This run uses the IHP SG13G2 PDK with a modified .lib file. The gates' delay, capacitance and power values were changed, so the results differ from those of the original IHP SG13G2. The other PDK files (.lef, .gds, wire RC) are unchanged.

**src/rtl/tlul_dev_adapter.sv**
```systemverilog
// Device-side TL-UL responder: bridges one crossbar device port onto a req/gnt + rvalid peripheral bus.
// Optional macro TLUL_DEV_ERRCHK_EN adds address/size/mask legality checks answered locally with d_error.
package tlul_dev_pkg;

   localparam logic [2:0] OP_PUT_FULL    = 3'd0;
   localparam logic [2:0] OP_PUT_PARTIAL = 3'd1;
   localparam logic [2:0] OP_GET         = 3'd4;
   localparam logic [2:0] OP_ACK         = 3'd0;
   localparam logic [2:0] OP_ACK_DATA    = 3'd1;

   typedef struct packed {
      logic        a_valid;
      logic [2:0]  a_opcode;
      logic [2:0]  a_param;
      logic [1:0]  a_size;
      logic [7:0]  a_source;
      logic [31:0] a_address;
      logic [3:0]  a_mask;
      logic [31:0] a_data;
      logic        d_ready;
   } tl_h2d_t;

   typedef struct packed {
      logic        d_valid;
      logic [2:0]  d_opcode;
      logic [2:0]  d_param;
      logic [1:0]  d_size;
      logic [7:0]  d_source;
      logic        d_sink;
      logic [31:0] d_data;
      logic        d_error;
      logic        a_ready;
   } tl_d2h_t;

endpackage

module tlul_dev_adapter
   import tlul_dev_pkg::*;
#(
   parameter int AW          = 32,
   parameter int Outstanding = 2
) (
   input  logic          clk_i,
   input  logic          rst_i,
   input  tl_h2d_t       tl_i,
   output tl_d2h_t       tl_o,
   output logic          req_o,
   input  logic          gnt_i,
   output logic          we_o,
   output logic [AW-1:0] addr_o,
   output logic [31:0]   wdata_o,
   output logic [3:0]    be_o,
   input  logic          rvalid_i,
   input  logic [31:0]   rdata_i,
   input  logic          err_i
);

   localparam int PW = (Outstanding > 1) ? $clog2(Outstanding) : 1;
   localparam int CW = $clog2(Outstanding + 1);
   localparam logic [CW-1:0] DEPTH = CW'(Outstanding);
   localparam logic [PW-1:0] LAST  = PW'(Outstanding - 1);

   function automatic logic [PW-1:0] next_ptr(input logic [PW-1:0] p);
      return (p == LAST) ? '0 : p + 1'b1;
   endfunction

   // Completion buffer, one slot per accepted A beat, drained strictly in A order.
   logic        is_read_q   [Outstanding];
   logic [1:0]  size_q      [Outstanding];
   logic [7:0]  source_q    [Outstanding];
   logic        local_err_q [Outstanding];
   logic        done_q      [Outstanding];
   logic [31:0] data_q      [Outstanding];
   logic        err_q       [Outstanding];

   logic [PW-1:0] wr_ptr, rd_ptr, pend_idx, scan_idx;
   logic [CW-1:0] count;
   logic          pend_found;
   logic          a_local_err, a_is_write, avail, a_ready, push, pop, complete;
   logic          d_valid, head_err;
   logic          unused_tl;

   assign a_is_write = (tl_i.a_opcode == OP_PUT_FULL) || (tl_i.a_opcode == OP_PUT_PARTIAL);

`ifdef TLUL_DEV_ERRCHK_EN
   logic [3:0] lanes;
   always_comb begin
      case (tl_i.a_size)
         2'd0:    lanes = 4'b0001 << tl_i.a_address[1:0];
         2'd1:    lanes = 4'b0011 << {tl_i.a_address[1], 1'b0};
         default: lanes = 4'b1111;
      endcase
      a_local_err = !(a_is_write || tl_i.a_opcode == OP_GET)
                 || (tl_i.a_address[1:0] != 2'b00)
                 || (tl_i.a_opcode == OP_PUT_FULL && tl_i.a_mask != 4'hF)
                 || (tl_i.a_size == 2'd3)
                 || ((tl_i.a_mask & ~lanes) != 4'h0);
   end
`else
   assign a_local_err = !(a_is_write || tl_i.a_opcode == OP_GET);
`endif

   // a_ready looks only at buffer occupancy and gnt_i, never at d_ready.
   assign avail    = !rst_i && (count < DEPTH);
   assign req_o    = tl_i.a_valid && avail && !a_local_err;
   assign a_ready  = avail && (a_local_err || gnt_i);
   assign push     = tl_i.a_valid && a_ready;
   assign d_valid  = !rst_i && (count != '0) && done_q[rd_ptr];
   assign pop      = d_valid && tl_i.d_ready;
   assign complete = rvalid_i && pend_found;

   assign we_o    = a_is_write;
   assign addr_o  = {tl_i.a_address[AW-1:2], 2'b00};
   assign wdata_o = tl_i.a_data;
   assign be_o    = tl_i.a_mask;

   assign unused_tl = ^{tl_i.a_param, tl_i.a_address};

   // The oldest occupied slot still waiting on the device; local errors are born done and are skipped.
   always_comb begin
      pend_found = 1'b0;
      pend_idx   = rd_ptr;
      scan_idx   = rd_ptr;
      for (int i = 0; i < Outstanding; i++) begin
         if (!pend_found && (CW'(i) < count) && !done_q[scan_idx]) begin
            pend_found = 1'b1;
            pend_idx   = scan_idx;
         end
         scan_idx = next_ptr(scan_idx);
      end
   end

   always_ff @(posedge clk_i) begin
      if (rst_i) begin
         wr_ptr <= '0;
         rd_ptr <= '0;
         count  <= '0;
         for (int i = 0; i < Outstanding; i++) begin
            is_read_q[i]   <= 1'b0;
            size_q[i]      <= '0;
            source_q[i]    <= '0;
            local_err_q[i] <= 1'b0;
            done_q[i]      <= 1'b0;
            data_q[i]      <= '0;
            err_q[i]       <= 1'b0;
         end
      end else begin
         if (push) begin
            is_read_q[wr_ptr]   <= !a_is_write;
            size_q[wr_ptr]      <= tl_i.a_size;
            source_q[wr_ptr]    <= tl_i.a_source;
            local_err_q[wr_ptr] <= a_local_err;
            done_q[wr_ptr]      <= a_local_err;
            data_q[wr_ptr]      <= '0;
            err_q[wr_ptr]       <= 1'b0;
            wr_ptr              <= next_ptr(wr_ptr);
         end
         if (complete) begin
            done_q[pend_idx] <= 1'b1;
            data_q[pend_idx] <= is_read_q[pend_idx] ? rdata_i : 32'h0;
            err_q[pend_idx]  <= err_i;
         end
         if (pop) begin
            rd_ptr <= next_ptr(rd_ptr);
         end
         if (push && !pop) begin
            count <= count + 1'b1;
         end else if (!push && pop) begin
            count <= count - 1'b1;
         end
      end
   end

   assign head_err = err_q[rd_ptr] || local_err_q[rd_ptr];

   always_comb begin
      tl_o         = '0;
      tl_o.a_ready = a_ready;
      tl_o.d_valid = d_valid;
      if (d_valid) begin
         tl_o.d_opcode = is_read_q[rd_ptr] ? OP_ACK_DATA : OP_ACK;
         tl_o.d_size   = size_q[rd_ptr];
         tl_o.d_source = source_q[rd_ptr];
         tl_o.d_error  = head_err;
         tl_o.d_data   = (head_err && is_read_q[rd_ptr]) ? 32'hFFFF_FFFF : data_q[rd_ptr];
      end
   end

endmodule

```
**config.mk**
```make
export PLATFORM = ihp-sg13g2
export DESIGN_NAME = tlul_dev_adapter
export DESIGN_NICKNAME = d
export VERILOG_FILES = /design/src/rtl/tlul_dev_adapter.sv
export SDC_FILE = /design/constraint.sdc
export NUM_CORES = 1
export LEC_CHECK = 0
export BUFFER_PORTS_ARGS = -buffer_cell sg13g2_buf_2
export CAP_MARGIN = 20
export CORE_ASPECT_RATIO = 1.25
export CORE_MARGIN = 20
export CORE_UTILIZATION = 47
export DETAILED_ROUTE_END_ITERATION = 7
export LIB_FILES = /design/modified/sg13g2_stdcell_typ_1p20V_25C.lib
export PLACE_DENSITY_LB_ADDON = 0.12
export SLEW_MARGIN = 10
export SYNTH_ARGS = -nofsm -noshare
export SYNTH_HDL_FRONTEND = slang
export SYNTH_SLANG_ARGS = --single-unit
```
**constraint.sdc**
```tcl
create_clock -name clk_i -period 1.1 [get_ports clk_i]
set_clock_uncertainty 0.1 [all_clocks]
set_input_delay 0.11 -clock clk_i [delete_from_list [all_inputs] [get_ports clk_i]]
set_output_delay 0.11 -clock clk_i [all_outputs]
set_load 0.02 [all_outputs]
```
**ihp-sg13g2_excerpts/config.mk**
```make
# Some lines of ihp-sg13g2/config.mk
# A value set with ?= is a default, which the design's own settings replace.
export DONT_USE_CELLS += \
sg13g2_lgcp_1 \
sg13g2_sighold \
sg13g2_slgcp_1 \
sg13g2_dfrbp_2
export CORE_MARGIN ?= 17.5
export PLACE_DENSITY ?= 0.65
export MIN_ROUTING_LAYER    ?= Metal2
export MAX_ROUTING_LAYER    ?= Metal5
```
**ihp-sg13g2_excerpts/tech.lef**
```lef
# Some lines of ihp-sg13g2/lef/sg13g2_tech.lef
LAYER Metal2
  TYPE ROUTING ;
  DIRECTION VERTICAL ;
  PITCH 0.48 ;
  WIDTH 0.20 ;
END Metal2
LAYER Metal3
  TYPE ROUTING ;
  DIRECTION HORIZONTAL ;
  PITCH 0.42 ;
  WIDTH 0.20 ;
END Metal3
LAYER Metal4
  TYPE ROUTING ;
  DIRECTION VERTICAL ;
  PITCH 0.48 ;
  WIDTH 0.20 ;
END Metal4
LAYER Metal5
  TYPE ROUTING ;
  DIRECTION HORIZONTAL ;
  PITCH 0.42 ;
  WIDTH 0.20 ;
END Metal5
# Some lines of ihp-sg13g2/lef/sg13g2_stdcell.lef
SITE CoreSite
  CLASS CORE ;
  SIZE 0.48 BY 3.78 ;
END CoreSite
```
**ihp-sg13g2_excerpts/setRC.tcl**
```tcl
# Some lines of ihp-sg13g2/setRC.tcl
# Resistance in kohm and capacitance in pF, per um of wire. Final timing uses extracted values instead.
set_layer_rc -layer Metal2 -resistance 2.53519E-03 -capacitance 1.69121E-04
set_layer_rc -layer Metal3 -resistance 1.54329E-03 -capacitance 1.82832E-04
set_layer_rc -layer Metal4 -resistance 6.31424E-04 -capacitance 1.66454E-04
set_layer_rc -layer Metal5 -resistance 6.84051E-04 -capacitance 8.57431E-05
set_wire_rc -signal -resistance 2.07259E-03 -capacitance 1.73072E-04
set_wire_rc -clock -resistance 2.48603E-03 -capacitance 1.44812E-04
```
**ihp-sg13g2_excerpts/modified/cells.lib**
```liberty
/* modified .lib: these are not the original PDK's values */
/* Excerpt of the modified library that the flow read. It holds, for a selection of cell families,
   the type with the most instances after synthesis of the first run. Some cells of the worst setup
   path after synthesis of the first run are included. Delay tables are given for some arcs of that
   path, cut to the rows and columns near its slews and loads. Of an arc's conditions, only those
   that set its delay on the path are kept. The other tables are samples, cut to their first index
   points. Everything else is left out. */
/* /design/modified/sg13g2_stdcell_typ_1p20V_25C.lib (modified) */
library (sg13g2_stdcell_typ_1p20V_25C) {
  delay_model : table_lookup;
  capacitive_load_unit (1,pf);
  leakage_power_unit : "1pW";
  time_unit : "1ns";
  voltage_unit : "1V";
  nom_voltage : 1.2;
  power_lut_template (POWER_7x7ds1) {
    variable_1 : input_transition_time;
    variable_2 : total_output_net_capacitance;
  }
  lu_table_template (TIMING_DELAY_7x7ds1) {
    variable_1 : input_net_transition;
    variable_2 : total_output_net_capacitance;
  }
  power_lut_template (passive_POWER_7x1ds1) {
    variable_1 : input_transition_time;
  }
  cell (sg13g2_a21oi_1) {
    area : 9.072;
    cell_leakage_power : 267.876;
    pin (Y) {
      direction : "output";
      function : "!((A1*A2)+B1)";
    }
    pin (A1) {
      direction : "input";
      capacitance : 0.00220016;
      rise_capacitance : 0.00217972;
      fall_capacitance : 0.0022206;
    }
    pin (A2) {
      direction : "input";
      capacitance : 0.00222613;
      rise_capacitance : 0.00225995;
      fall_capacitance : 0.00219231;
    }
    pin (B1) {
      direction : "input";
      capacitance : 0.00210115;
      rise_capacitance : 0.00215262;
      fall_capacitance : 0.00204969;
    }
  }
  cell (sg13g2_a221oi_1) {
    area : 14.5152;
    pin (Y) {
      direction : "output";
      function : "!((A1*A2)+(B1*B2)+C1)";
      timing () {
        related_pin : "A2";
        timing_sense : negative_unate;
        timing_type : combinational;
        when : "(A1 * B1 * !B2 * !C1)";
        cell_rise (TIMING_DELAY_7x7ds1) {
          index_1 ("0.0186, 0.0966");
          index_2 ("0.001, 0.0234");
          values ( \
            "0.123366, 0.33101", \
            "0.154844, 0.363795" \
          );
        }
      }
    }
    pin (A1) {
      direction : "input";
      capacitance : 0.00216558;
      rise_capacitance : 0.00214711;
      fall_capacitance : 0.00218405;
    }
    pin (A2) {
      direction : "input";
      capacitance : 0.0021918;
      rise_capacitance : 0.00222705;
      fall_capacitance : 0.00215656;
    }
    pin (B1) {
      direction : "input";
      capacitance : 0.00213491;
      rise_capacitance : 0.00212883;
      fall_capacitance : 0.00214098;
    }
    pin (B2) {
      direction : "input";
      capacitance : 0.00220503;
      rise_capacitance : 0.00225223;
      fall_capacitance : 0.00215784;
    }
    pin (C1) {
      direction : "input";
      capacitance : 0.00208481;
      rise_capacitance : 0.00214136;
      fall_capacitance : 0.00202825;
    }
  }
  cell (sg13g2_and2_1) {
    area : 9.072;
    cell_leakage_power : 199.535;
    pin (X) {
      direction : "output";
      function : "(A*B)";
      timing () {
        related_pin : "A";
        timing_sense : positive_unate;
        timing_type : combinational;
        cell_rise (TIMING_DELAY_7x7ds1) {
          index_1 ("0.0186, 0.0966, 0.174");
          index_2 ("0.001, 0.0234");
          values ( \
            "0.051712, 0.105364", \
            "0.07682, 0.131231", \
            "0.0932966, 0.148352" \
          );
        }
      }
      internal_power () {
        related_pin : "B";
        rise_power (POWER_7x7ds1) {
          index_1 ("0.0186, 0.0966, 0.174");
          index_2 ("0.001, 0.0234, 0.039");
          values ( \
            "0.00802574, 0.00843911, 0.00844152", \
            "0.00777254, 0.00814257, 0.00824151", \
            "0.00772641, 0.00803486, 0.00807057" \
          );
        }
      }
    }
    pin (A) {
      direction : "input";
      capacitance : 0.00272054;
      rise_capacitance : 0.00272248;
      fall_capacitance : 0.00271859;
    }
    pin (B) {
      direction : "input";
      capacitance : 0.00271365;
      rise_capacitance : 0.00277077;
      fall_capacitance : 0.00265653;
    }
  }
  cell (sg13g2_buf_1) {
    area : 7.2576;
    cell_leakage_power : 164.372;
    pin (X) {
      direction : "output";
      function : "A";
    }
    pin (A) {
      direction : "input";
      capacitance : 0.00172018;
      rise_capacitance : 0.00174247;
      fall_capacitance : 0.00169788;
    }
  }
  cell (sg13g2_buf_16) {
    area : 45.36;
    pin (X) {
      direction : "output";
      function : "A";
      timing () {
        related_pin : "A";
        timing_sense : positive_unate;
        timing_type : combinational;
        cell_rise (TIMING_DELAY_7x7ds1) {
          index_1 ("0.0186, 0.0966");
          index_2 ("0.001, 0.3744");
          values ( \
            "0.0582084, 0.13514", \
            "0.0973544, 0.175527" \
          );
        }
        cell_fall (TIMING_DELAY_7x7ds1) {
          index_1 ("0.0186, 0.0966");
          index_2 ("0.001, 0.3744, 0.624");
          values ( \
            "0.0656478, 0.134742, 0.171924", \
            "0.104163, 0.174604, 0.211694" \
          );
        }
      }
    }
    pin (A) {
      direction : "input";
      capacitance : 0.0129579;
      rise_capacitance : 0.0131752;
      fall_capacitance : 0.0127406;
    }
  }
  cell (sg13g2_dfrbpq_1) {
    area : 48.9888;
    cell_leakage_power : 791.3;
    pin (Q) {
      direction : "output";
      function : "IQ";
      timing () {
        related_pin : "CLK";
        timing_sense : non_unate;
        timing_type : rising_edge;
        cell_rise (TIMING_DELAY_7x7ds1) {
          index_1 ("0.0186, 0.0966");
          index_2 ("0.001, 0.0234");
          values ( \
            "0.112545, 0.15952", \
            "0.139596, 0.186985" \
          );
        }
      }
    }
    pin (CLK) {
      direction : "input";
      capacitance : 0.00235423;
      rise_capacitance : 0.00252395;
      fall_capacitance : 0.00215622;
      internal_power () {
        rise_power (passive_POWER_7x1ds1) {
          index_1 ("0.0186, 0.0966, 0.174");
          values ( \
            "0.00706995, 0.00682272, 0.00683962" \
          );
        }
      }
    }
    pin (D) {
      direction : "input";
      capacitance : 0.00120668;
      rise_capacitance : 0.0011981;
      fall_capacitance : 0.00121526;
    }
    pin (RESET_B) {
      direction : "input";
      capacitance : 0.00432366;
      rise_capacitance : 0.0043321;
      fall_capacitance : 0.00431662;
    }
    ff (IQ,IQN) {
      clear : "RESET_B'";
      clocked_on : "CLK";
      next_state : "D";
    }
  }
  cell (sg13g2_inv_1) {
    area : 5.4432;
    cell_leakage_power : 133.567;
    pin (Y) {
      direction : "output";
      function : "!(A)";
      timing () {
        related_pin : "A";
        timing_sense : negative_unate;
        timing_type : combinational;
        cell_rise (TIMING_DELAY_7x7ds1) {
          index_1 ("0.0186, 0.0966");
          index_2 ("0.001, 0.0234");
          values ( \
            "0.0203591, 0.0840479", \
            "0.0394351, 0.126105" \
          );
        }
      }
    }
    pin (A) {
      direction : "input";
      capacitance : 0.00237998;
      rise_capacitance : 0.00242294;
      fall_capacitance : 0.00233704;
    }
  }
  cell (sg13g2_mux2_1) {
    area : 18.144;
    cell_leakage_power : 596.14;
    pin (X) {
      direction : "output";
      function : "(!S*A0)+(S*A1)";
      timing () {
        related_pin : "S";
        timing_sense : negative_unate;
        timing_type : combinational;
        when : "(A0 * !A1)";
        cell_rise (TIMING_DELAY_7x7ds1) {
          index_1 ("0.0186, 0.0966, 0.174");
          index_2 ("0.001, 0.0234");
          values ( \
            "0.0936052, 0.149691", \
            "0.120579, 0.176749", \
            "0.137354, 0.193503" \
          );
        }
      }
      internal_power () {
        related_pin : "S";
        rise_power (POWER_7x7ds1) {
          index_1 ("0.0186, 0.0966, 0.174");
          index_2 ("0.001, 0.0234, 0.039");
          values ( \
            "0.00835063, 0.00870078, 0.00872608", \
            "0.0082666, 0.00859899, 0.00865272", \
            "0.00823789, 0.00850515, 0.00856182" \
          );
        }
      }
    }
    pin (A0) {
      direction : "input";
      capacitance : 0.00275274;
      rise_capacitance : 0.00279478;
      fall_capacitance : 0.0027107;
    }
    pin (A1) {
      direction : "input";
      capacitance : 0.00285576;
      rise_capacitance : 0.00289763;
      fall_capacitance : 0.0028139;
    }
    pin (S) {
      direction : "input";
      capacitance : 0.00499981;
      rise_capacitance : 0.00504562;
      fall_capacitance : 0.00495399;
    }
  }
  cell (sg13g2_nand2_2) {
    area : 10.8864;
    pin (Y) {
      direction : "output";
      function : "!(A*B)";
      timing () {
        related_pin : "A";
        timing_sense : negative_unate;
        timing_type : combinational;
        cell_fall (TIMING_DELAY_7x7ds1) {
          index_1 ("0.0186, 0.0966");
          index_2 ("0.001, 0.0468");
          values ( \
            "0.0188761, 0.0873712", \
            "0.0330917, 0.115522" \
          );
        }
      }
      timing () {
        related_pin : "B";
        timing_sense : negative_unate;
        timing_type : combinational;
        cell_fall (TIMING_DELAY_7x7ds1) {
          index_1 ("0.174, 0.3294");
          index_2 ("0.001, 0.0468");
          values ( \
            "0.0480939, 0.137158", \
            "0.0594576, 0.172381" \
          );
        }
      }
    }
    pin (A) {
      direction : "input";
      capacitance : 0.00419372;
      rise_capacitance : 0.00426317;
      fall_capacitance : 0.00412427;
    }
    pin (B) {
      direction : "input";
      capacitance : 0.00428485;
      rise_capacitance : 0.00446423;
      fall_capacitance : 0.00410546;
    }
  }
  cell (sg13g2_nand2b_1) {
    area : 9.072;
    cell_leakage_power : 252.091;
    pin (Y) {
      direction : "output";
      function : "!(!A_N*B)";
    }
    pin (A_N) {
      direction : "input";
      capacitance : 0.00168163;
      rise_capacitance : 0.00170407;
      fall_capacitance : 0.0016592;
    }
    pin (B) {
      direction : "input";
      capacitance : 0.00226903;
      rise_capacitance : 0.00235778;
      fall_capacitance : 0.00218028;
    }
  }
  cell (sg13g2_nor2_1) {
    area : 7.2576;
    cell_leakage_power : 212.284;
    pin (Y) {
      direction : "output";
      function : "!(A+B)";
      timing () {
        related_pin : "A";
        timing_sense : negative_unate;
        timing_type : combinational;
        cell_rise (TIMING_DELAY_7x7ds1) {
          index_1 ("0.0186, 0.0966, 0.174");
          index_2 ("0.001, 0.0234, 0.039");
          values ( \
            "0.0364947, 0.150438, 0.228546", \
            "0.0570812, 0.177515, 0.255885", \
            "0.0682672, 0.201141, 0.280511" \
          );
        }
      }
    }
    pin (A) {
      direction : "input";
      capacitance : 0.00285824;
      rise_capacitance : 0.00283145;
      fall_capacitance : 0.00288503;
    }
    pin (B) {
      direction : "input";
      capacitance : 0.00274392;
      rise_capacitance : 0.0028132;
      fall_capacitance : 0.00267462;
    }
  }
  cell (sg13g2_o21ai_1) {
    area : 9.072;
    cell_leakage_power : 288.739;
    pin (Y) {
      direction : "output";
      function : "!((A1+A2)*B1)";
      timing () {
        related_pin : "A1";
        timing_sense : negative_unate;
        timing_type : combinational;
        cell_rise (TIMING_DELAY_7x7ds1) {
          index_1 ("0.0186, 0.0966");
          index_2 ("0.001, 0.0234");
          values ( \
            "0.0487943, 0.163248", \
            "0.0696043, 0.186903" \
          );
        }
      }
    }
    pin (A1) {
      direction : "input";
      capacitance : 0.00279839;
      rise_capacitance : 0.00287527;
      fall_capacitance : 0.0027215;
    }
    pin (A2) {
      direction : "input";
      capacitance : 0.0027727;
      rise_capacitance : 0.00292786;
      fall_capacitance : 0.00261754;
    }
    pin (B1) {
      direction : "input";
      capacitance : 0.00266399;
      rise_capacitance : 0.00273868;
      fall_capacitance : 0.0025893;
    }
  }
  cell (sg13g2_tiehi) {
    area : 7.2576;
    cell_leakage_power : 83.6152;
    pin (L_HI) {
      direction : "output";
      function : "1";
    }
  }
  cell (sg13g2_xnor2_1) {
    area : 14.5152;
    cell_leakage_power : 259.04;
    pin (Y) {
      direction : "output";
      function : "!(A^B)";
      timing () {
        related_pin : "A";
        timing_sense : non_unate;
        timing_type : combinational;
        cell_rise (TIMING_DELAY_7x7ds1) {
          index_1 ("0.0186, 0.0966");
          index_2 ("0.001, 0.0234");
          values ( \
            "0.0348135, 0.119306", \
            "0.0524402, 0.139893" \
          );
        }
      }
    }
    pin (A) {
      direction : "input";
      capacitance : 0.00528448;
      rise_capacitance : 0.00531568;
      fall_capacitance : 0.00525328;
    }
    pin (B) {
      direction : "input";
      capacitance : 0.00478301;
      rise_capacitance : 0.00480303;
      fall_capacitance : 0.00476299;
    }
  }
}
```
Results with the modified .lib:
Word level (Yosys, flattened, before mapping)
Memory sizes are Yosys's and may differ from the RTL's. A register that Yosys moved wholly into a read port is not among the register bits.
Cells that the tools add are included.

storage, ports and cells
  register bits = 4
  bits in writable memories = 92
  input port bits = 123
  output and inout port bits = 122
  word-level logic and storage cells = 124
  memories = 7

memories
  memory           depth  width  rd ports  clocked after Yosys merged registers in  write ports  RTL line  RTL
  data_q           2      32     1         1                                        2            73        logic [31:0] data_q [Outstanding];
  source_q         2      8      1         1                                        2            70        logic [7:0] source_q [Outstanding];
  size_q           2      2      1         1                                        2            69        logic [1:0] size_q [Outstanding];
  done_q           2      1      2         1                                        2            72        logic done_q [Outstanding];
  err_q            2      1      1         1                                        2            74        logic err_q [Outstanding];
  is_read_q        2      1      2         1                                        2            68        logic is_read_q [Outstanding];
  1 more memories  --     --     --        --                                       --           --

operators by class
  $add $sub $neg = 4
  $lt $le $gt $ge = 3
  eq/ne operators = 2
  multiplexer cells = 65
  reduce and logical (&&, ||, !) cells = 40

operators with widths
  kind                                                        number
  two-way mux 32 bit                                          4
  OR reduction 32 bit                                         2
  two-way mux 1 bit                                           55
  two-way mux 33 bit                                          1
  logical AND 1 bit                                           15
  two-way mux 10 bit                                          1
  zero test 1 bit                                             8
  two-way mux 8 bit                                           1
  OR reduction 8 bit                                          1
  two-way mux 2 bit                                           3
  OR reduction 1 bit                                          6
  logical OR 1 bit                                            4
  less-than comparator 1 x 2 -> 1 bit (first input constant)  2
  nonzero test 2 bit                                          2
  == test 3 x 1 -> 1 bit (second input constant)              1
  == test 3 bit (second input constant)                       1
  zero test 3 bit                                             1
  adder 1 bit (second input constant)                         2
  adder 2 x 1 -> 2 bit (second input constant)                1
  less-than comparator 2 bit (second input constant)          1
  OR reduction 2 bit                                          1
  subtractor 2 x 1 -> 2 bit (second input constant)           1

Depth between registers and ports, before layout
Gate-level depths: netlist of the first run.

  depth after elaboration = 13
  gate-level depth with buffers = 8
  mapped depth without buffers = 5

Worst setup path before layout of the first run
No wires, ideal clock.

  kind = reg2reg
  start = reg count[1]
  end = mem data_q[1][10]
  setup time = 83 ps
  data arrival time = 893 ps
  data required time = 917 ps
  path slack = 24 ps
  cell stages (with the launch flop) = 9
  buffers on the path = 3
  period minus slack after synthesis = 1076 ps
  cell sequence = dfrbpq_1 > buf_16 > nand2_2 > a21o_1 > a221oi_1 > nand2_2 > buf_8 > buf_16 > mux2_1

RTL lines
  what                    RTL line  RTL
  start, declared         77        logic [CW-1:0] count;
  start signal, assigned  167       count <= count + 1'b1;
  start signal, assigned  169       count <= count - 1'b1;
  end, declared           73

Use of the excerpt's cells after synthesis of the first run
instances and area
  cell type         number  area (µm²)
  and2_1            143     1297.3
  buf_1             107     776.6
  dfrbpq_1          97      4751.9
  mux2_1            73      1324.5
  o21ai_1           52      471.7
  a21oi_1           49      444.5
  nand2b_1          37      335.7
  nor2_1            20      145.2
  buf_16            7       317.5
  inv_1             7       38.1
  xnor2_1           3       43.5
  nand2_2           2       21.8
  a221oi_1          1       14.5
  tiehi             1       7.3
  other types (14)  80      820.0
  all cells         679     10810.1

Worst setup path after synthesis of the first run, arc by arc
No wires, ideal clock.

start of the path
  kind = reg2reg
  launch clock arrival = 0.0000 ns

arcs
  cell type  timing arc  edges       input transition (ns)  fanout  load (pF)  arc delay (ns)
  dfrbpq_1   CLK->Q      rise->rise  0.0000                 1       0.0132     0.1316
  buf_16     A->X        rise->rise  0.0460                 10      0.0287     0.0777
  nand2_2    A->Y        rise->fall  0.0233                 1       0.0020     0.0213
  a21o_1     A2->X       fall->fall  0.0137                 1       0.0022     0.1060
  a221oi_1   A2->Y       fall->rise  0.0262                 3       0.0110     0.2196
  nand2_2    B->Y        rise->fall  0.2135                 1       0.0064     0.0622
  buf_8      A->X        fall->fall  0.0366                 6       0.0531     0.0936
  buf_16     A->X        fall->fall  0.0371                 10      0.0495     0.0838
  mux2_1     S->X        fall->rise  0.0268                 1       0.0012     0.0969

at the end point
  data arrival time = 0.8927 ns
  data required time = 0.9166 ns
  path slack = 0.0239 ns

Results with the modified .lib:
==> impl_results.md, run 1 <==
* Total number of clock tree sinks at 97
* Number of buffers inserted during clock tree synthesis at 17
* Cell types with the largest area share after synthesis: sg13g2_dfrbpq_1 44%, sg13g2_mux2_1 12%, sg13g2_and2_1 12%, sg13g2_buf_1 7.2%, sg13g2_o21ai_1 4.4%
* Area growth from synthesis to layout at 44.3%
* Critical path class: reg2reg
* Failing checks: max-fanout violations, negative setup slack
* Share of Yosys cell area claimed by the top area cell type at 44.0%
* F_max at 0.750 GHz
* Top_reg_cell synth: sg13g2_dfrbpq_1
* Total Negative Setup Slacks at -21.56 ns
* Most used standard cells in the synthesized netlist: 143 x sg13g2_and2_1, 107 x sg13g2_buf_1, 97 x sg13g2_dfrbpq_1
* Endpoint of the lowest-slack register-to-register path: data_q[1][3]$_SDFFCE_PN0P_
* Critical path endpoint: data_q[1][3]$_SDFFCE_PN0P_
* Maximum fanout along the worst path at 8
* Count of distinct cell types in the synthesized netlist at 28
* Worst EP arrival at 1.42 ns
* Final Hold Violating Endpoints at 0
* Syn Area/Cell at 15.9 sq um
* Cell chain of the critical path: buf_1 -> buf_8 -> nand2_2 -> a21o_1 -> a221oi_1 -> buf_2 -> nand2_2 -> buf_1 -> buf_8 -> mux2_1
* Rows at 44
* Top cell type by total area after synthesis: sg13g2_dfrbpq_1
* Iteration-0 DRC Markers at 154
* Slew of the pin with the lowest slew margin at 0.202 ns
* Worst reg2reg setup slack at -0.23 ns
* Combined area of the multi-input logic cells at 0.00493 sq mm
* Standby leakage power at 889 nW
* Number of routed nets with antenna violations at 0
* DR pass1 iterations at 4
* Pin count of the biggest net entering global routing at 17
* Type of origin of the critical path: register
* Fill cell count at 1,060
* Critical Path End Type: register
* Post-synthesis sequential element count at 97
* Critical path depth at 10
* Final worst slack at -0.232 ns
* Final clock period utilization by the worst path at 121%
* Area taken by flip-flops and latches at 0.00476 sq mm
* Gr ovfl total at 0
* Share of cells above drive strength 1 at 26.2%
* Classification of the worst-slack hold path: in2reg
* Number of levels the H-tree was split into at 4
* Min Tclk post-route at 1.33 ns
* Insertion delay of the later-clocked pin in the worst-skew pair at 0.27 ns
* Unrepaired setup endpoints after global routing: yes
* Antenna violations before repair at 0
* Max-capacitance violation count at 0
* Diode count at 0
* Source of the worst hold timing path: rst_i
* Cell at the root of the clock tree: sg13g2_buf_8
* Number of port buffers at 99
* Num ports at 245
* Max VDD drop at 0.00747 V
* Initial Util at 48.0%
* Maximum count of clock buffers along a single path at 2
* Inserted tap cell count at 0
* Relative slew slack at 91.9%
* Vias per std cell at 5.13
* Critical path required time at 1.19 ns
* Result of the run: finished with violations
* Final setup viols at 118
* Final Net Count at 1,080
* Library cell with the highest instance count after synthesis: sg13g2_and2_1
* Buffer and inverter count on the worst path at 5
* Final routed wire length divided by cell count at 23.4 um
* Total GRT Usage at 8.22%
* Synth warnings at 1
* Total standard cell area after synthesis at 0.0108 sq mm
* Slowest stage delay, CP at 0.20 ns
* Final standard cell count with taps included and fillers excluded at 970
* Die boundary height at 210 um
* Final routed wirelength across all metal layers at 22.7 mm
* Cells after synthesis at 679
* Cell Count Post-Placement at 862
* Estimated wirelength of the detail-placed design at 16.3 mm
* Global-route wire length before repair at 35.3 mm
* Worst Reg-to-Reg Cells at 10
* Vias at 4,978
* Area of the die at 0.0368 sq mm
* Source of the critical timing path: count[1]$_SDFFE_PP0P_
* Cell family with most CP delay: buffers and inverters
* Post-placement setup slack at -0.143 ns
* Post-CTS clock slew at the launch and capture registers of the worst setup and hold paths at 0.03 ns
* Launching point of the worst reg2reg path: count[1]$_SDFFE_PP0P_
* Sequential-to-total area share from yosys stat at 44.0%
* Slowest CP cell: sg13g2_a221oi_1
* Clock tree from TritonCTS: done
* Area of the core region at 0.0225 sq mm
* GP Congestion at 0.536
* Number of max-fanout violations in the final report at 1
* Remaining design rule violation count at 0
* Chip Width at 176 um
* Vias in the first global route at 5,409
* Power density over the cells at 476 mW/mm^2
* Max Slew Vio Count at 0
## where the power goes
group / internal, mW / total, mW / switching, mW
sequential: 3.14 / 3.18 / 0.0353
clock: 2.29 / 3.25 / 0.962
combinational: 0.557 / 1.00 / 0.445
total: 5.99 / 7.43 / 1.44
## kinds of logic after synthesis
| family | count (synthesis) | share of synthesized area [%] |
|---|---|---|
| buffers and inverters | 138 | 12.4 |
| DFF | 97 | 44.0 |
| AOI/OAI and AO/OA | 109 | 9.40 |
| muxes | 77 | 13.0 |
| other | 2 | 0.134 |
| xor gates and xnor gates | 3 | 0.403 |
| and+or+nand+nor | 253 | 20.7 |
## timing repair
item                                    CTS  global route
pin swaps                                11             6
cloned                                    0             0
gates resized for setup                 177            34
hold buffers                             43             0
endpoints found under the setup margin  104           122
hold endpoints to repair                 86             0
setup buffers                            30            14
## layout by cell type (no fill, tap or decap), drive strengths merged
master / synthesis / final
nand2: 30 / 30
nand3: 5 / 5
mux2: 77 / 77
nor4: 1 / 1
nor2b: 11 / 11
a21o: 3 / 3
nor2: 20 / 20
a221oi: 1 / 1
o21ai: 52 / 52
nand2b: 38 / 38
buf: 131 / 261
xnor2: 3 / 3
dfrbpq: 97 / 97
a21oi: 50 / 50
nor3: 4 / 4
and4: 1 / 1
and2: 143 / 143
inv: 7 / 22
a22oi: 3 / 3
tielo: 1 / 8
tiehi: 1 / 97
dlygate4sd3: 0 / 43
## layout make-up
cell class	instances	share of cell area [%]
Timing Repair Buffer	287	27.4
Sequential cell	97	30.5
Clock inverter	15	0.524
Clock buffer	17	4.81
Inverter	7	0.303
Tie cell	105	4.89
Multi-Input combinational cell	442	31.6
## tightest hold or removal path: cells and delay by family
kind | cells | cell delay (ns)
simple gates | 1 | 0.06
buf+inv | 2 | 0.20
## worst min-delay path by stage
stage                                              end  slack (ns)  cells past startpoint
after floorplan             size_q[1][0]$_SDFFCE_PN0P_        0.07                      2
after global placement    source_q[1][3]$_SDFFCE_PN0P_         0.1                      2
after detailed placement  local_err_q[0]$_SDFFCE_PN0P_         0.1                      2
after CTS                          wr_ptr$_SDFFE_PP0P_       0.009                      3
after global routing             count[0]$_SDFFE_PP0P_        0.03                      3
final                              wr_ptr$_SDFFE_PP0P_        0.02                      3
## registers in the layout, summed over array words and instances (netlist names), named ones only
name / flops
source_q: 16
is_read_q: 2
rd_ptr: 1
data_q: 64
done_q: 2
count: 2
err_q: 2
wr_ptr: 1
size_q: 4
local_err_q: 2
## metal layers
layer | global-route usage (%) | up-vias | routed length [um]
Metal1 | - | 2692 | -
Metal2 | 21.5 | 2168 | 12900
Metal3 | 12.0 | 118 | 9160
Metal4 | 0.461 | 0 | 583
Metal5 | 0 | - | 0
## stage by stage
step                hold slack [ns]  util [%]  total power, mW  instance area [sq um]
floorplan                    0.0732         -             3.77                  11600
global placement             0.0951      53.4             3.86                  12000
detailed placement           0.0977      53.4             3.87                  12000
CTS                         0.00860      67.9             7.41                  15300
global route                 0.0334      69.3             7.71                  15600
finish                       0.0244      69.3             7.43                  15600
Power figures use the tool's default switching activity.
==> run 2: changes to the inputs <==
--- a/config.mk
+++ b/config.mk
@@ -17,3 +17,4 @@
 export SYNTH_ARGS = -nofsm -noshare
 export SYNTH_HDL_FRONTEND = slang
 export SYNTH_SLANG_ARGS = --single-unit
+export TNS_END_PERCENT = 1
Results with the modified .lib:
==> impl_results.md, run 2 (synthesis gave the netlist of run 1 again) <==
* Total power draw at 7.34 mW
* Source of the worst hold timing path: rst_i
* DR pass1 iterations at 4
* Rows at 44
* Result of the run: finished with violations
* Register with the most flip-flops: data_q
* Top library cells by usage in the layout, fill and taps aside: 143 x sg13g2_and2_1, 98 x sg13g2_buf_2, 97 x sg13g2_tiehi
* Number of routed nets with antenna violations at 0
* Min Tclk post-route at 1.32 ns
* F_max at 0.757 GHz
* GP Congestion at 0.536
* Cell family with most CP delay: buffers and inverters
* Gr ovfl total at 0
* Max-capacitance violation count at 0
* Fill cell count at 1,100
* Cell Count Post-Placement at 862
* Area of the core region at 0.0225 sq mm
* Relative slew slack at 92.1%
* Global-route wire length before repair at 34.4 mm
* Number of max-fanout violations in the final report at 1
* Slew of the pin with the lowest slew margin at 0.198 ns
* Final clock period utilization by the worst path at 120%
* Power share of the clock group at 44.2%
* Num ports at 245
* Relative contribution of sequential cells to total power at 43.3%
* Chip Width at 176 um
* Area of the die at 0.0368 sq mm
* Final Hold Violating Endpoints at 0
* Diode count at 0
* Clock tree from TritonCTS: done
* Int Power at 5.92 mW
* Number of levels the H-tree was split into at 4
* Slowest CP cell: sg13g2_dfrbpq_2
* Power density over the cells at 490 mW/mm^2
* Cell at the root of the clock tree: sg13g2_buf_8
* Total Negative Setup Slacks at -11.94 ns
* Max VDD drop at 0.00721 V
* Pin count of the biggest net entering global routing at 17
* Critical path class: reg2out
* Final routed wirelength across all metal layers at 22.1 mm
* Final setup viols at 114
* Iteration-0 DRC Markers at 143
* Number of port buffers at 99
* Post-CTS clock slew at the launch and capture registers of the worst setup and hold paths at 0.03 ns
* Total GRT Usage at 8.00%
* Classification of the worst-slack hold path: in2reg
* Share of cells above drive strength 1 at 25.2%
* Standby leakage power at 920 nW
* Vias in the first global route at 5,315
* Final Net Count at 1,065
* Final standard cell count with taps included and fillers excluded at 955
* Failing checks: max-fanout violations, negative setup slack
* Estimated wirelength of the detail-placed design at 16.3 mm
* Reported net switching power at 1.42 mW
* Initial Util at 48.0%
* Max Slew Vio Count at 0
* Total number of clock tree sinks at 97
* Biggest regs: data_q x64, source_q x16, size_q x4
* Critical Path End Type: output pin
* Number of buffers inserted during clock tree synthesis at 17
* Buffer and inverter count on the worst path at 5
* Slowest stage delay, CP at 0.14 ns
* Max FFs per register at 64
* Source of the critical timing path: done_q[0]$_DFF_P_
* Antenna violations before repair at 0
* Inserted tap cell count at 0
* Cell chain of the critical path: nor2b_2 -> buf_2 -> o21ai_1 -> buf_2 -> buf_16 -> buf_8 -> a21oi_2 -> buf_8
* Final worst slack at -0.221 ns
* Vias at 4,957
* Insertion delay of the later-clocked pin in the worst-skew pair at 0.27 ns
* Worst EP arrival at 1.11 ns
* Remaining design rule violation count at 0
* Unrepaired setup endpoints after global routing: yes
* Area taken by flip-flops and latches at 0.00476 sq mm
* Vias per std cell at 5.19
* Area growth from synthesis to layout at 38.6%
* Tightest hold margin at 0.0190 ns
* Critical path required time at 0.89 ns
* Final routed wire length divided by cell count at 23.1 um
* Die boundary height at 210 um
* Post-placement setup slack at -0.143 ns
* Switching share of power at 19.4%
* Combinational share of power at 12.5%
* Combined area of the multi-input logic cells at 0.00492 sq mm
* Maximum fanout along the worst path at 7
* Maximum count of clock buffers along a single path at 2
* Most frequent standard cell in the layout excluding fill and tap cells: sg13g2_and2_1
* Type of origin of the critical path: register
-- run 2: cell count changes in the layout (fill, tap and decap cells not counted), moves of 2 or more --
cell	previous run	this run
sg13g2_buf_1	68	61
sg13g2_buf_16	26	19
sg13g2_buf_2	83	98
sg13g2_buf_8	74	59
sg13g2_inv_1	19	22
sg13g2_inv_2	2	0
sg13g2_nor2_1	10	14
sg13g2_nor2_2	10	6
-- run 2: final cells by class --
type	instances	share of cell area (%)
multi-input cells	442	32.9
flip-flops and latches	97	31.8
repair buffers	272	24.5
tie cells	105	5.09
clock buffers	17	5.00
clock inverters	15	0.545
inverters	7	0.254
-- run 2: stage by stage --
stage	cell area [sq um]	util, %
floorplan	11600	-
global placement	12000	53.4
detailed placement	12000	53.4
CTS	14500	64.3
global route	15000	66.5
finish	15000	66.5
-- run 2: power groups by stage --
| stage | Combinational [mW] | Sequential, mW | Clock [mW] |
|---|---|---|---|
| CTS | 0.866 | 3.17 | 3.31 |
| global route | 1.01 | 3.18 | 3.43 |
| finish | 0.918 | 3.18 | 3.25 |
| floorplan | 0.586 | 3.19 | 0 |
| detailed placement | 0.673 | 3.20 | 0 |
| global placement | 0.663 | 3.20 | 0 |
-- run 2: worst paths after layout --
check	cells after the start	to	slack (ns)
max	8	tl_o[33]	-0.22
min	3	wr_ptr$_SDFFE_PP0P_	0.02
max reg2reg	12	count[0]$_SDFFE_PP0P_	-0.15
min reg2reg	2	source_q[1][7]$_SDFFCE_PN0P_	0.10
-- run 2: what timing repair did --
action                                 CTS  global route
setup buffers                           20             3
pin swaps                                3            10
resized for setup                       98            63
endpoints found under the hold margin   86             0
setup endpoints to repair              104           121
hold buffers                            43             0
-- run 2: worst register-to-register path, delay by kind of cell (launching register included) --
kind            cells  stage delay [ns]
xor+xnor            1             0.09
buf+inv             7             0.47
simple gates        1             0.06
compound gates      3             0.29
flops               1             0.14
-- run 2: per-layer routing --
layer | part of all wire (%) | wire [um] | vias to the layer above | global-route usage [%]
Metal5 | 0 | 0 | - | 0
Metal4 | 2.9 | 629 | 0 | 0.413
Metal3 | 41 | 9090 | 135 | 11.8
Metal2 | 56 | 12300 | 2162 | 20.9
Metal1 | - | - | 2660 | -
==> run 3: changes to the inputs <==
--- a/config.mk
+++ b/config.mk
@@ -7,9 +7,11 @@
 export LEC_CHECK = 0
 export BUFFER_PORTS_ARGS = -buffer_cell sg13g2_buf_2
 export CAP_MARGIN = 20
+export CELL_PAD_IN_SITES_DETAIL_PLACEMENT = 1
+export CELL_PAD_IN_SITES_GLOBAL_PLACEMENT = 1
 export CORE_ASPECT_RATIO = 1.25
 export CORE_MARGIN = 20
-export CORE_UTILIZATION = 47
+export CORE_UTILIZATION = 36
 export DETAILED_ROUTE_END_ITERATION = 7
 export LIB_FILES = /design/modified/sg13g2_stdcell_typ_1p20V_25C.lib
 export PLACE_DENSITY_LB_ADDON = 0.12
Results with the modified .lib:
==> impl_results.md, run 3 (synthesis gave the netlist of run 1 again) <==
* Biggest regs: data_q x64, source_q x16, size_q x4
* Relative slew slack at 91.8%
* Maximum fanout along the worst path at 8
* Total GRT Usage at 7.23%
* Slew of the pin with the lowest slew margin at 0.205 ns
* Critical path required time at 0.89 ns
* Pin count of the biggest net entering global routing at 17
* GP Congestion at 0.547
* Inserted tap cell count at 0
* Result of the run: finished with violations
* Final clock period utilization by the worst path at 120%
* Max Slew Vio Count at 0
* Classification of the worst-slack hold path: in2reg
* Rows at 50
* Num ports at 245
* Critical Path End Type: output pin
* Vias in the first global route at 5,538
* Failing checks: max-fanout violations, negative setup slack
* Number of levels the H-tree was split into at 4
* Remaining design rule violation count at 0
* Final Hold Violating Endpoints at 0
* Standby leakage power at 1390 nW
* Final routed wirelength across all metal layers at 24.2 mm
* Area of the die at 0.0456 sq mm
* Worst EP arrival at 1.11 ns
* Critical path class: reg2out
* Chip Width at 195 um
* Global-route wire length before repair at 37.7 mm
* Iteration-0 DRC Markers at 93
* Maximum count of clock buffers along a single path at 2
* DR pass1 iterations at 4
* Max-capacitance violation count at 0
* Max FFs per register at 64
* Post-placement setup slack at -0.0936 ns
* Number of port buffers at 99
* Area of the core region at 0.0292 sq mm
* Estimated wirelength of the detail-placed design at 18.5 mm
* Share of cells above drive strength 1 at 24.2%
* Min Tclk post-route at 1.32 ns
* Power density over the cells at 492 mW/mm^2
* Total number of clock tree sinks at 97
* Final worst slack at -0.224 ns
* Final setup viols at 110
* F_max at 0.756 GHz
* Final routed wire length divided by cell count at 25.4 um
* Total Negative Setup Slacks at -14.62 ns
* Total power draw at 7.37 mW
* Most frequent standard cell in the layout excluding fill and tap cells: sg13g2_and2_1
* Clock tree from TritonCTS: done
* Insertion delay of the later-clocked pin in the worst-skew pair at 0.28 ns
* Final Net Count at 1,062
* Post-CTS clock slew at the launch and capture registers of the worst setup and hold paths at 0.03 ns
* Cell at the root of the clock tree: sg13g2_buf_8
* Vias at 4,880
* Antenna violations before repair at 0
* Vias per std cell at 5.13
* Tightest hold margin at 0.0261 ns
* Top library cells by usage in the layout, fill and taps aside: 143 x sg13g2_and2_1, 97 x sg13g2_tiehi, 94 x sg13g2_dfrbpq_1
* Fill cell count at 1,950
* Area growth from synthesis to layout at 38.5%
* Unrepaired setup endpoints after global routing: yes
* Number of routed nets with antenna violations at 0
* Type of origin of the critical path: register
* Area taken by flip-flops and latches at 0.00476 sq mm
* Combined area of the multi-input logic cells at 0.00490 sq mm
* Number of buffers inserted during clock tree synthesis at 17
* Max VDD drop at 0.00585 V
* Gr ovfl total at 0
* Initial Util at 37.0%
* Number of max-fanout violations in the final report at 1
* Diode count at 0
* Register with the most flip-flops: data_q
* Die boundary height at 234 um
## run 3: cell count changes in the layout (fill, tap and decap cells not counted), sizes merged
cell         previous run  this run
dlygate4sd3            43        46
buf                   246       240
## run 3: final cells by class
cell class	count	area share, %
Clock inverter	15	0.545
Sequential cell	97	31.8
Multi-Input combinational cell	442	32.7
Tie cell	105	5.09
Timing Repair Buffer	269	24.6
Inverter	7	0.279
Clock buffer	17	5.01
## run 3: final timing paths
path,from,to,slack [ns],depth (start not counted)
worst max register to register,register,count[0]$_SDFFE_PP0P_,-0.17,13
worst min register to register,source_q[1][2]$_SDFFCE_PN0P_,source_q[1][2]$_SDFFCE_PN0P_,0.10,2
worst max-delay path,register,tl_o[29],-0.22,8
worst min-delay path,tl_i[0],count[1]$_SDFFE_PP0P_,0.03,5
## run 3: per-stage QoR
step / utilization, % / area [sq um] / cells
global route: 51.2 / 15000 / 952
global placement: 41.3 / 12100 / 865
finish: 51.2 / 15000 / 952
CTS: 51.0 / 14900 / 950
detailed placement: 41.3 / 12100 / 865
floorplan: - / 11600 / 782
## run 3: critical path, cell delays in order (launching register included)
cell	delay, ns
sg13g2_dfrbpq_2	0.14
sg13g2_buf_1	0.08
sg13g2_nor2b_2	0.03
sg13g2_buf_2	0.08
sg13g2_o21ai_1	0.14
sg13g2_buf_8	0.15
sg13g2_buf_16	0.09
sg13g2_a21oi_2	0.04
sg13g2_buf_8	0.10
## run 3: timing repair
| action | CTS | global route |
|---|---|---|
| setup buffers | 7 | 3 |
| pin swaps | 4 | 2 |
| hold buffers | 46 | 0 |
| endpoints found under the setup margin | 106 | 115 |
| hold endpoints to repair | 87 | 0 |
| gates resized for setup | 145 | 7 |
## run 3: layer usage
metal	track usage, %	wire, um	vias to the layer above
Metal1	-	-	2650
Metal2	19.1	13900	2143
Metal3	10.5	9880	87
Metal4	0.411	395	0
Metal5	0	0	-
## run 3: power by group
group	switching [mW]	total, mW	internal, mW
clock	0.976	3.27	2.29
sequential	0.0344	3.17	3.14
combinational	0.431	0.926	0.494
